[config.mk]
export PLATFORM = asap7
export DESIGN_NAME = fc_layer_seq
export DESIGN_NICKNAME = d
export VERILOG_FILES = /design/src/rtl/fc_layer_seq.sv
export SDC_FILE = /design/constraint.sdc
export NUM_CORES = 1
export LEC_CHECK = 0
export BUFFER_PORTS_ARGS = -buffer_cell BUFx3_ASAP7_75t_R
export CAP_MARGIN = 15
export CELL_PAD_IN_SITES_DETAIL_PLACEMENT = 0
export CELL_PAD_IN_SITES_GLOBAL_PLACEMENT = 1
export CORE_AREA = 1.2 1.2 34.3 34.5
export CORNER = WC
export CTS_CLUSTER_DIAMETER = 15
export DETAILED_ROUTE_END_ITERATION = 10
export DIE_AREA = 0 0 35.5 35.7
export PLACE_DENSITY_LB_ADDON = 0.05
export SLEW_MARGIN = 20
export SYNTH_ARGS = -nofsm -noshare
export SYNTH_HDL_FRONTEND = slang
export SYNTH_SLANG_ARGS = --single-unit
[constraint.sdc]
# times in ps, capacitances in fF
create_clock -name clk -period 5840 [get_ports clk]
set_input_delay 1752 -clock clk [delete_from_list [all_inputs] [get_ports clk]]
set_output_delay 1752 -clock clk [all_outputs]
set_load 0.5 [all_outputs]
[src/rtl/fc_layer_seq.sv]
// fc_layer_seq: collects IN activations into a registered vector that feeds a combinational
// FC layer. After a settle delay it captures the layer result and holds it until handshake.
// Latency: last accept at edge t, result captured at edge t+1+SETTLE. in_ready is low while
// waiting or holding a result, and out_data/vec stay frozen until out_ready.
//
// Ports:
//   clk, rst (async, active-high), flush (synchronous abort)
//   in_data/in_valid/in_ready : activation stream, index order 0..IN-1
//   vec                        : registered activation vector driving the layer x input
//   layer_z                    : layer result (post-ReLU) read back from the layer
//   out_data/out_valid/out_ready : captured result with valid/ready handshake
//   busy, frames               : status; frames counts completed result handshakes
module fc_layer_seq #(
   parameter int WIDTH   = 8,
   parameter int IN      = 84,
   parameter int O_WIDTH = 22,
   parameter int SETTLE  = 2
) (
   input  logic               clk,
   input  logic               rst,
   input  logic               flush,
   input  logic [WIDTH-1:0]   in_data,
   input  logic               in_valid,
   output logic               in_ready,
   output logic [WIDTH-1:0]   vec [0:IN-1],
   input  logic [O_WIDTH-1:0] layer_z,
   output logic [O_WIDTH-1:0] out_data,
   output logic               out_valid,
   input  logic               out_ready,
   output logic               busy,
   output logic [15:0]        frames
);

   localparam int AW = $clog2(IN);
   localparam int CW = AW + 1;

   typedef enum logic [1:0] {
      LOAD = 2'd0,
      WAIT = 2'd1,
      OUT  = 2'd2
   } state_t;

   state_t               state_q, state_d;
   logic [CW-1:0]        count_q, count_d;
   logic [3:0]           settle_q, settle_d;
   logic [O_WIDTH-1:0]   out_data_q, out_data_d;
   logic [15:0]          frames_q, frames_d;
   logic [WIDTH-1:0]     vec_q [0:IN-1];
   logic                 accept;

   // Next-state logic. flush is checked first so it overrides both an
   // input acceptance and an output handshake in the same cycle.
   always_comb begin
      state_d    = state_q;
      count_d    = count_q;
      settle_d   = settle_q;
      out_data_d = out_data_q;
      frames_d   = frames_q;
      accept     = 1'b0;

      if (flush) begin
         state_d  = LOAD;
         count_d  = '0;
         settle_d = '0;
      end else begin
         case (state_q)
            LOAD: begin
               if (in_valid) begin
                  accept = 1'b1;
                  if (count_q == CW'(IN - 1)) begin
                     state_d  = WAIT;
                     count_d  = '0;
                     settle_d = 4'(SETTLE);
                  end else begin
                     count_d = count_q + 1'b1;
                  end
               end
            end
            WAIT: begin
               // Give the combinational layer SETTLE cycles on the new vector
               // before sampling its output.
               if (settle_q != 4'd0) begin
                  settle_d = settle_q - 4'd1;
               end else begin
                  out_data_d = layer_z;
                  state_d    = OUT;
               end
            end
            OUT: begin
               if (out_ready) begin
                  state_d  = LOAD;
                  frames_d = frames_q + 16'd1;
               end
            end
            default: begin
               state_d = LOAD;
            end
         endcase
      end
   end

   always_ff @(posedge clk or posedge rst) begin
      if (rst) begin
         state_q    <= LOAD;
         count_q    <= '0;
         settle_q   <= '0;
         out_data_q <= '0;
         frames_q   <= '0;
      end else begin
         state_q    <= state_d;
         count_q    <= count_d;
         settle_q   <= settle_d;
         out_data_q <= out_data_d;
         frames_q   <= frames_d;
      end
   end

   // Vector storage: only the accepted slot is written, so entries of the
   // previous frame persist until overwritten.
   always_ff @(posedge clk or posedge rst) begin
      if (rst) begin
         for (int i = 0; i < IN; i++) begin
            vec_q[i] <= '0;
         end
      end else if (accept) begin
         vec_q[count_q[AW-1:0]] <= in_data;
      end
   end

   assign vec       = vec_q;
   assign in_ready  = (state_q == LOAD);
   assign out_valid = (state_q == OUT);
   assign out_data  = out_data_q;
   assign frames    = frames_q;
   assign busy      = (state_q != LOAD) || (count_q != '0);

endmodule
==> results of run 1 <==
## state kept, by name, summed over array words and instances (netlist names)
| register | cells |
|---|---|
| settle_q | 4 |
| count_q | 8 |
| vec | 672 |
| out_data | 22 |
| state_q | 2 |
| frames | 16 |
## through the flow
step	power (mW)	cell area (sq um)
floorplan	0.148	521
global placement	0.157	567
detailed placement	0.157	567
CTS	0.246	585
global route	0.253	588
finish	0.246	588
## layer usage
metal	routed length, um	share of wire [%]	global-route usage, %
M6	0	0	0
M7	0	0	0
M2	4920	36	29.1
M5	601	4.5	3.19
M3	6220	46	23.8
M4	1760	13	5.23
## worst max-delay path, cell delays in order, from the launching register on
cell         delay [ps]
DFFASRHQNx1         129
INVx1                46
OR3x1                56
OR5x1                74
BUFx3                38
## power groups by stage
stage               combinational (mW)  clock [mW]  sequential, mW
global route                    0.0423      0.0947           0.116
global placement                0.0396           0           0.117
floorplan                       0.0242           0           0.124
CTS                             0.0398      0.0914           0.115
detailed placement              0.0397           0           0.117
finish                          0.0399      0.0904           0.115
## synth_stat cells, drive strengths merged
cell,count
AOI211,1
DFFASRHQN,724
XNOR2,17
OA21,697
OR3,69
TIEHI,1
AND4,3
OR4,40
OAI21,2
AND2,8
OAI22,2
BUF,278
OR2,6
NAND2,706
AND5,1
OR5,8
NOR2,6
XOR2,2
INV,729
AO21,5
OA211,2
AND3,5
AO221,1
AOI21,3
## worst max-delay path by stage
stage	slack, ps	from	end	cells after the start
2_1_floorplan	518	rst	count_q[0]	1
5_1_grt	3582	count_q[2]	busy	4
3_3_place_gp	3531	rst	out_data[0]	5
4_1_cts	3598	count_q[2]	busy	4
3_5_place_dp	3543	rst	out_data[0]	5
6_report	3599	count_q[2]	busy	4
## logic make-up after synthesis
family / count (synthesis) / synth area share (%)
buffers and inverters: 1007 / 12.9
and+or+nand+nor: 852 / 15.4
DFF: 724 / 56.1
AOI/OAI and AO/OA: 713 / 14.9
xor gates and xnor gates: 19 / 0.629
other: 1 / 0.00895
## cell type report
| cell class | count | area (sq um) | share of cell area (%) |
|---|---|---|---|
| flip-flops and latches | 724 | 274 | 46.7 |
| clock inverters | 8 | 0.612 | 0.104 |
| inverters | 729 | 32.0 | 5.43 |
| well taps | 306 | 8.92 | 1.52 |
| tie cells | 724 | 31.7 | 5.38 |
| clock buffers | 69 | 17.6 | 2.99 |
| repair buffers | 792 | 71.4 | 12.1 |
| multi-input cells | 1584 | 152 | 25.8 |
==> flow_summary.yaml, run 1 <==
floorplan:
  core_sq_um: 1090
  rows: 122
  die_h_um: 35.7
  fp.dieW_um: 35.5
  floorplan.initialDensity_pct: 44.9
  die_outline_area_sq_um: 1270
  io_pins: 748
sta:
  final-hold-violation-count: 0
  min_period_over_period_pct: 38.4
  setup_violations: 0
  finClkSkew_ps: 16.1
  rsz0062_at_grt: "no"
  finalWorstPathRequiredPeriod_ps: 2241
  slew_viol_final: 0
  worst_slew_margin_rel_pct: 24.7
  worst_margin_pin_slew_ps: 241
  maximum_operating_frequency_mhz: 446
  tns_ps: 0
  final.setup.worst_slack_ps: 3599
  holdWs_ps: 102
hold_path:
  worstHoldPathType: "reg2reg"
  min-delay-start: "frames[15]"
  min_path_cells: 2
  whs_endpoint: "frames[15]"
clocking:
  root_buffer: "BUFx8"
  cts_hold_repair.buffers: 0
  tritoncts: "done"
  cts-buffers-inserted: 43
  clk_transition_reported_paths_ps: 23
  postCtsResizedCells: 0
  clock_latency_ps: 146
  cts_num_sinks: 724
  cts-htree-levels: 2
  cts_post_setup_buffers_inserted: 0
  clk_path_buf_depth: 3
synth:
  yosys.area.top_type: "DFFASRHQNx1"
  seq_area_frac_synth_pct: 56.1
  netlist-cell-type-count: 32
  synth_warnings: 1
  postSynthRegisterBits: 724
  syn-cell-area_sq_um: 489
  syn_avg_cell_area_sq_um: 0.147
  netlist_top_cells_area: "DFFASRHQNx1 (56%), OA21x2 (15%), NAND2x1 (13%), INVx1 (6.5%), BUFx3 (1.6%)"
  postSynthCellCount: 3316
  synth_largest_type_area_fraction_pct: 56.1
place:
  finalWeightedCongestion: 0.567
  place_hpwl_um: 9180
  place.detailed.instances: 4848
  port_buffers: 747
  pre_cts_slack_ps: 3543
route:
  firstDrtPassIters: 4
  drcViolationCount: 0
  detail_route.iter0.violations: 866
  dr_total_vias: 34000
  routedWlPerCell_um: 2.74
  routed_via_density: 6.88
  drtAntennaViolNets: 0
  drt-total-wl_um: 13500
power:
  power_frac_seq_pct: 46.9
  peakVddDrop_uv: 246
  p_sw_share_pct: 25.8
  power.internal_mw: 0.176
  power_density_nw_per_um2: 417
  clock_share_of_power_pct: 36.8
  power.share.combinational_pct: 16.2
  cellLeakagePower_nw: 6280
  power.net_switching_mw: 0.0632
global_routing:
  grt_pass1_vias: 28700
  grt_usage_pct: 12.4
  grt_pass1_wl_um: 19100
  gr-total-overflow: 0
  grt_max_degree: 85
cells_and_area:
  syn2layout_area_growth_pct: 20.3
  diodes: 0
  n_fill_cell: 6079
  post-route-util_pct: 54.0
  final_net_count: 4633
  final_common_cell: "BUFx3"
  post_route_cells_drive_above_1_share_pct: 34.6
  final-instance-count-excl-fill: 4936
  layout.cells.most_common_list: "BUFx3 (747), INVx1 (727), DFFASRHQNx1 (724), TIEHIx1 (724), NAND2x1 (705)"
setup_path:
  critPathArrivalTime_ps: 489
  reg2reg_slack_ps: 5200
  cp_max_fo: 8
  setup.worst_path.class: "reg2out"
  worst_ep_required_time_ps: 4088
  reg2reg_from: "state_q[1]"
  worstReg2RegEnd: "vec[626]"
  start_kind: "register"
  endpoint_kind: "output port"
  ff2ff_path_depth: 5
run_status:
  run_status: "completed"
flow_run:
  timing.max_cap.violations: 0
Power figures use the tool's default switching activity.
==> run 2, diff against run 1 <==
--- a/config.mk
+++ b/config.mk
@@ -5,15 +5,16 @@
 export SDC_FILE = /design/constraint.sdc
 export NUM_CORES = 1
 export LEC_CHECK = 0
+export ABC_AREA = 1
 export BUFFER_PORTS_ARGS = -buffer_cell BUFx3_ASAP7_75t_R
 export CAP_MARGIN = 15
 export CELL_PAD_IN_SITES_DETAIL_PLACEMENT = 0
 export CELL_PAD_IN_SITES_GLOBAL_PLACEMENT = 1
-export CORE_AREA = 1.2 1.2 34.3 34.5
+export CORE_AREA = 1.2 1.2 37 37.2
 export CORNER = WC
 export CTS_CLUSTER_DIAMETER = 15
 export DETAILED_ROUTE_END_ITERATION = 10
-export DIE_AREA = 0 0 35.5 35.7
+export DIE_AREA = 0 0 38.2 38.4
 export PLACE_DENSITY_LB_ADDON = 0.05
 export SLEW_MARGIN = 20
 export SYNTH_ARGS = -nofsm -noshare
==> constraint.sdc (replaced) <==
# times in ps, capacitances in fF
create_clock -name clk -period 1932 [get_ports clk]
set_input_delay 579.6 -clock clk [delete_from_list [all_inputs] [get_ports clk]]
set_output_delay 579.6 -clock clk [all_outputs]
set_load 0.5 [all_outputs]
==> run 2 against run 1 <==
  * Area after synthesis is 8.9% higher
  * Combinational power rose to 3.7 times the previous value
  * Clock skew fell by 2.7 ps
  * Final area rose by 7.0%
  * Hold slack worse by 19 ps
  * Global-route usage down 0.27 points
  * Core utilization shrank 4.6 points
  * Critical path depth stayed put
  * Largest power group is now clock
==> flow_summary.yaml, run 2 <==
cells_and_area:
  post_route_cells_drive_above_1_share_pct: 22.1
  n_fill_cell: 6944
  syn2layout_area_growth_pct: 18.2
  max_ffs_per_register: 672
  sequential_cell_area_sq_um: 274
  final-instance-count-excl-fill: 5058
  layout.cells.most_common_list: "OAI21x1 (1333), BUFx3 (757), INVx1 (735)"
  multiInputGateArea_sq_um: 187
  post_route_cell_area_sq_um: 630
  diodes: 0
  final_net_count: 4728
  final_common_cell: "OAI21x1"
synth:
  netlist_top_cells_area: "DFFASRHQNx1 (52%), OAI21x1 (29%), INVx1 (6.1%), BUFx12f (3.1%), BUFx3 (2.2%)"
  synth_warnings: 1
  synth-main-ff-cell: "DFFASRHQNx1"
  postSynthCellCount: 3424
  syn_avg_cell_area_sq_um: 0.156
  synth_largest_type_area_fraction_pct: 51.5
  synth.cells.most_frequent: "OAI21x1 (1333), INVx1 (745), DFFASRHQNx1 (724)"
  yosys.area.top_type: "DFFASRHQNx1"
  yosysMostFrequentCell: "OAI21x1"
  syn-cell-area_sq_um: 532
  postSynthRegisterBits: 724
  seq_area_frac_synth_pct: 51.5
  asyncSetResetFlopFracSynth_pct: 100
  netlist-cell-type-count: 35
clocking:
  cts-buffers-inserted: 45
  cts_hold_repair.buffers: 0
  clk_path_buf_depth: 3
  postCtsResizedCells: 0
  root_buffer: "BUFx8"
  clock_latency_ps: 144
  cts-htree-levels: 2
  tritoncts: "done"
  clk_transition_reported_paths_ps: 23
  cts_post_setup_buffers_inserted: 0
  cts_num_sinks: 724
sta:
  worst_margin_pin_slew_ps: 254
  tns_ps: 0
  final.setup.worst_slack_ps: 865
  min_period_over_period_pct: 55.2
  holdWs_ps: 82.3
  rsz0062_at_grt: "no"
  finalWorstPathRequiredPeriod_ps: 1067
  setup_violations: 0
  final-hold-violation-count: 0
  slew_viol_final: 0
  worst_slew_margin_rel_pct: 20.7
  finClkSkew_ps: 13.4
  maximum_operating_frequency_mhz: 938
floorplan:
  rows: 132
  fp.dieW_um: 38.2
  die_h_um: 38.4
  die_outline_area_sq_um: 1470
  io_pins: 748
  core_sq_um: 1270
  floorplan.initialDensity_pct: 41.8
setup_path:
  worst_ep_required_time_ps: 1352
  reg2reg_slack_ps: 1181
  critPathSlowestCell: "DFFASRHQNx1"
  worstReg2RegEnd: "vec[194]"
  endpoint_kind: "output port"
  setup.worst_path.class: "reg2out"
  cp_cell_sequence: "AND2x2 -> NAND2x1 -> OR5x1 -> BUFx3"
  ff2ff_path_depth: 6
  start_kind: "register"
  cp_max_fo: 6
  critical_path.max_stage_delay_ps: 128
  worst_path_dominant_cell_family: "simple AND/OR/NAND/NOR gates"
  reg2reg_from: "state_q[0]"
  worst-path-buf-inv: 1
  critPathArrivalTime_ps: 487
place:
  place.detailed.instances: 4966
  detailed_place.area_sq_um: 608
  finalWeightedCongestion: 0.570
  pre_cts_slack_ps: 757
  port_buffers: 747
  place_hpwl_um: 10600
route:
  detail_route.iter0.violations: 654
  routed_via_density: 7.25
  drcViolationCount: 0
  firstDrtPassIters: 4
  drtAntennaViolNets: 0
  dr_total_vias: 36700
  routedWlPerCell_um: 3.01
  drt-total-wl_um: 15200
hold_path:
  whs_endpoint: "settle_q[3]"
  min_path_cells: 1
  min-delay-start: "settle_q[3]"
  worstHoldPathType: "reg2reg"
power:
  power_density_nw_per_um2: 1040
  cellLeakagePower_nw: 8100
  peakVddDrop_uv: 572
run_status:
  run_status: "completed"
global_routing:
  grt_usage_pct: 12.1
  grt_max_degree: 82
  gr-total-overflow: 0
  grt_pass1_wl_um: 21600
  grt_pass1_vias: 30800
flow_run:
  timing.max_cap.violations: 0
## run 2: cell types whose count changed after synthesis, moves of 17 or more
cell | before | now
AND3x1 | 5 | 33
AO21x1 | 5 | 29
BUFx12f | 30 | 62
BUFx3 | 91 | 131
BUFx6f | 45 | 11
INVx1 | 728 | 745
NAND2x1 | 705 | 40
NOR2x1 | 6 | 36
OA21x2 | 697 | 5
OAI21x1 | 2 | 1333
OR2x2 | 6 | 83
OR3x1 | 69 | 2
OR4x1 | 40 | 1
## run 2: power breakdown
group	internal [mW]	total, mW	switching, mW
Sequential	0.221	0.229	0.00642
Clock	0.148	0.278	0.129
Combinational	0.0419	0.149	0.101
## run 2: per-layer routing
| metal | wire length (um) | global-route usage, % | up-vias |
|---|---|---|---|
| M7 | 0 | 0 | - |
| M6 | 0 | 0 | 0 |
| M5 | 493 | 2.29 | 2 |
| M4 | 1890 | 5.96 | 472 |
| M3 | 7130 | 23.3 | 2209 |
| M2 | 5720 | 28.3 | 21500 |
| M1 | - | - | 12500 |
## run 2: how the worst max path moves through the flow
stage               start         end  cells past startpoint
2_1_floorplan         rst  count_q[0]                      1
3_3_place_gp     in_valid    vec[210]                      7
3_5_place_dp     in_valid    vec[194]                      7
4_1_cts        count_q[5]        busy                      4
5_1_grt        count_q[5]        busy                      4
6_report       count_q[5]        busy                      4
## run 2: kinds of logic after synthesis
group           count (synthesis)  synth area share [%]
buf+inv                      1070                  13.4
xor+xnor                       13                 0.392
simple gates                  237                  4.59
other cells                     1               0.00822
compound gates               1379                  30.1
flops                         724                  51.5
## run 2: layout make-up
class | count | area share (%)
Sequential cell | 724 | 43.6
Clock buffer | 64 | 2.71
Clock inverter | 17 | 0.229
Tie cell | 724 | 5.03
Inverter | 755 | 5.41
Multi-Input combinational cell | 1629 | 29.6
Tap cell | 331 | 1.53
Timing Repair Buffer | 814 | 11.8
## run 2: worst reg2reg max path: cells and delay by family, from the launching register on
family,cells,stage delay [ps]
flip-flops,1,127
buffers and inverters,1,150
AND/OR/NAND/NOR,4,432
AO/OA/AOI/OAI,1,25
## run 2: through the flow
step | util (%) | power (mW)
floorplan | - | 0.347
global placement | 47.7 | 0.381
detailed placement | 47.7 | 0.381
CTS | 49.2 | 0.657
global route | 49.4 | 0.677
finish | 49.4 | 0.655
==> run 3, diff against run 2 <==
--- a/config.mk
+++ b/config.mk
@@ -5,16 +5,16 @@
 export SDC_FILE = /design/constraint.sdc
 export NUM_CORES = 1
 export LEC_CHECK = 0
-export ABC_AREA = 1
+export ABC_AREA = 0
 export BUFFER_PORTS_ARGS = -buffer_cell BUFx3_ASAP7_75t_R
 export CAP_MARGIN = 15
 export CELL_PAD_IN_SITES_DETAIL_PLACEMENT = 0
 export CELL_PAD_IN_SITES_GLOBAL_PLACEMENT = 1
-export CORE_AREA = 1.2 1.2 37 37.2
+export CORE_AREA = 1.2 1.2 35.9 36.1
 export CORNER = WC
 export CTS_CLUSTER_DIAMETER = 15
 export DETAILED_ROUTE_END_ITERATION = 10
-export DIE_AREA = 0 0 38.2 38.4
+export DIE_AREA = 0 0 37.1 37.3
 export PLACE_DENSITY_LB_ADDON = 0.05
 export SLEW_MARGIN = 20
 export SYNTH_ARGS = -nofsm -noshare
==> constraint.sdc (replaced) <==
# times in ps, capacitances in fF
create_clock -name clk -period 925 [get_ports clk]
set_input_delay 277.5 -clock clk [delete_from_list [all_inputs] [get_ports clk]]
set_output_delay 277.5 -clock clk [all_outputs]
set_load 0.5 [all_outputs]
==> run 3 against run 2 <==
  * Register-to-register slack worse by 910 ps
  * Via count down 6.9%
  * Hold slack improved by 18 ps
  * Total power grew 130%
  * Sequential share of layout area rose by 2.9 points
  * Die area down 5.7%
  * Combinational power increased by 57%
  * Sequential power grew to 3.1 times the previous value
  * Global-route usage decreased by 0.28 points
  * Critical path depth did not move
==> flow_summary.yaml, run 3 (same netlist as run 1, synthesis figures left out) <==
setup_path:
  critPathArrivalTime_ps: 484
  cp_max_fo: 8
  endpoint_kind: "output port"
  setup.worst_path.class: "reg2out"
  worst_ep_required_time_ps: 648
  start_kind: "register"
place:
  finalWeightedCongestion: 0.563
  port_buffers: 747
  place_hpwl_um: 9690
  pre_cts_slack_ps: 130
floorplan:
  die_outline_area_sq_um: 1380
  floorplan.initialDensity_pct: 40.9
  core_sq_um: 1200
  io_pins: 748
  fp.dieW_um: 37.1
  rows: 128
  die_h_um: 37.3
cells_and_area:
  diodes: 0
  post_route_cells_drive_above_1_share_pct: 34.7
  layout.cells.most_common_list: "BUFx3 (746), INVx1 (727), DFFASRHQNx1 (724), TIEHIx1 (724), NAND2x1 (705)"
  final_net_count: 4639
  syn2layout_area_growth_pct: 20.7
  max_ffs_per_register: 672
  final_common_cell: "BUFx3"
route:
  drcViolationCount: 0
  drt-total-wl_um: 14200
  drtAntennaViolNets: 0
  detail_route.iter0.violations: 818
  routed_via_density: 6.88
  routedWlPerCell_um: 2.85
  dr_total_vias: 34100
  firstDrtPassIters: 4
power:
  power.share.combinational_pct: 15.2
  p_sw_share_pct: 26.3
  clock_share_of_power_pct: 38.2
  power_frac_seq_pct: 46.6
  cellLeakagePower_nw: 6300
  power.internal_mw: 1.13
  power_density_nw_per_um2: 2610
  peakVddDrop_uv: 1250
  power.net_switching_mw: 0.404
  total_power_mw: 1.54
global_routing:
  gr-total-overflow: 0
  grt_max_degree: 133
  grt_usage_pct: 11.8
  grt_pass1_wl_um: 19800
  grt_pass1_vias: 28800
sta:
  worst_margin_pin_slew_ps: 242
  tns_ps: 0
  maximum_operating_frequency_mhz: 1310
  final.setup.worst_slack_ps: 163
  finClkSkew_ps: 15.2
  worst_slew_margin_rel_pct: 24.3
  final-hold-violation-count: 0
  min_period_over_period_pct: 82.4
  finalWorstPathRequiredPeriod_ps: 762
  setup_violations: 0
  slew_viol_final: 0
  rsz0062_at_grt: "no"
clocking:
  cts_hold_repair.buffers: 0
  postCtsResizedCells: 0
  cts_post_setup_buffers_inserted: 0
  clock_latency_ps: 145
  tritoncts: "done"
  cts_num_sinks: 724
  cts-htree-levels: 2
  cts-buffers-inserted: 43
  clk_path_buf_depth: 3
  clk_transition_reported_paths_ps: 25
  root_buffer: "BUFx8"
run_status:
  run_status: "completed"
hold_path:
  worstHoldPathType: "reg2reg"
flow_run:
  timing.max_cap.violations: 0
==> run 3: changes by cell type in the layout (fill, tap and decap cells not counted), moves of 24 or more <==
cell,previous run,this run
OAI21x1,1333,2
OA21x2,5,697
NAND2x1,40,705
OR2x2,83,6
OR3x1,2,69
OR4x1,1,40
NOR2x1,36,6
AND3x1,33,5
AO21x1,29,5
==> run 3: power groups by stage <==
stage / Sequential [mW] / Clock, mW / Combinational, mW
floorplan: 0.732 / 0 / 0.136
global placement: 0.730 / 0 / 0.233
detailed placement: 0.729 / 0 / 0.234
CTS: 0.717 / 0.593 / 0.235
global route: 0.719 / 0.615 / 0.250
finish: 0.716 / 0.588 / 0.234
==> run 3: cell type report <==
type	count	area (sq um)
Fill cell	6649	606
Sequential cell	724	274
Multi-Input combinational cell	1584	152
Timing Repair Buffer	798	71.8
Inverter	729	32.3
Tie cell	724	31.7
Clock buffer	72	18.5
Tap cell	321	9.36
Clock inverter	7	0.539
==> run 3: worst max-delay path, stage by stage, from the launching register on <==
cell         delay [ps]
DFFASRHQNx1         127
INVx1                44
OR3x1                57
OR5x1                76
BUFx3                35
==> run 3: metal layers <==
metal	share of wire (%)	GRT usage (%)	wire length, um	vias up
M6	0	0	0	0
M3	47	23.1	6610	2342
M4	11	4.54	1580	508
M1	-	-	-	11700
M5	3.8	2.76	535	0
M7	0	0	0	-
M2	38	28.0	5430	19600
==> run 3: metrics by stage <==
stage               hold slack (ps)  instance area (sq um)  utilization (%)  std cells
floorplan                      98.7                    521                -       4039
global placement                101                    569             47.5       4871
detailed placement              102                    569             47.6       4873
CTS                             102                    588             49.2       4952
global route                    105                    590             49.3       4959
finish                          100                    590             49.3       4959
==> run 3: path summary, 6_finish.rpt <==
| path | startpoint | end | slack, ps | cells after the start |
|---|---|---|---|---|
| max | count_q[2] | busy | 163 | 4 |
| min | frames[15] | frames[15] | 100 | 2 |
| max reg2reg | state_q[1] | vec[542] | 275 | 7 |
| min reg2reg | frames[15] | frames[15] | 100 | 2 |
| max in group asynchronous | rst | vec[181] | 438 | 6 |
| min in group asynchronous | rst | vec[79] | 147 | 2 |
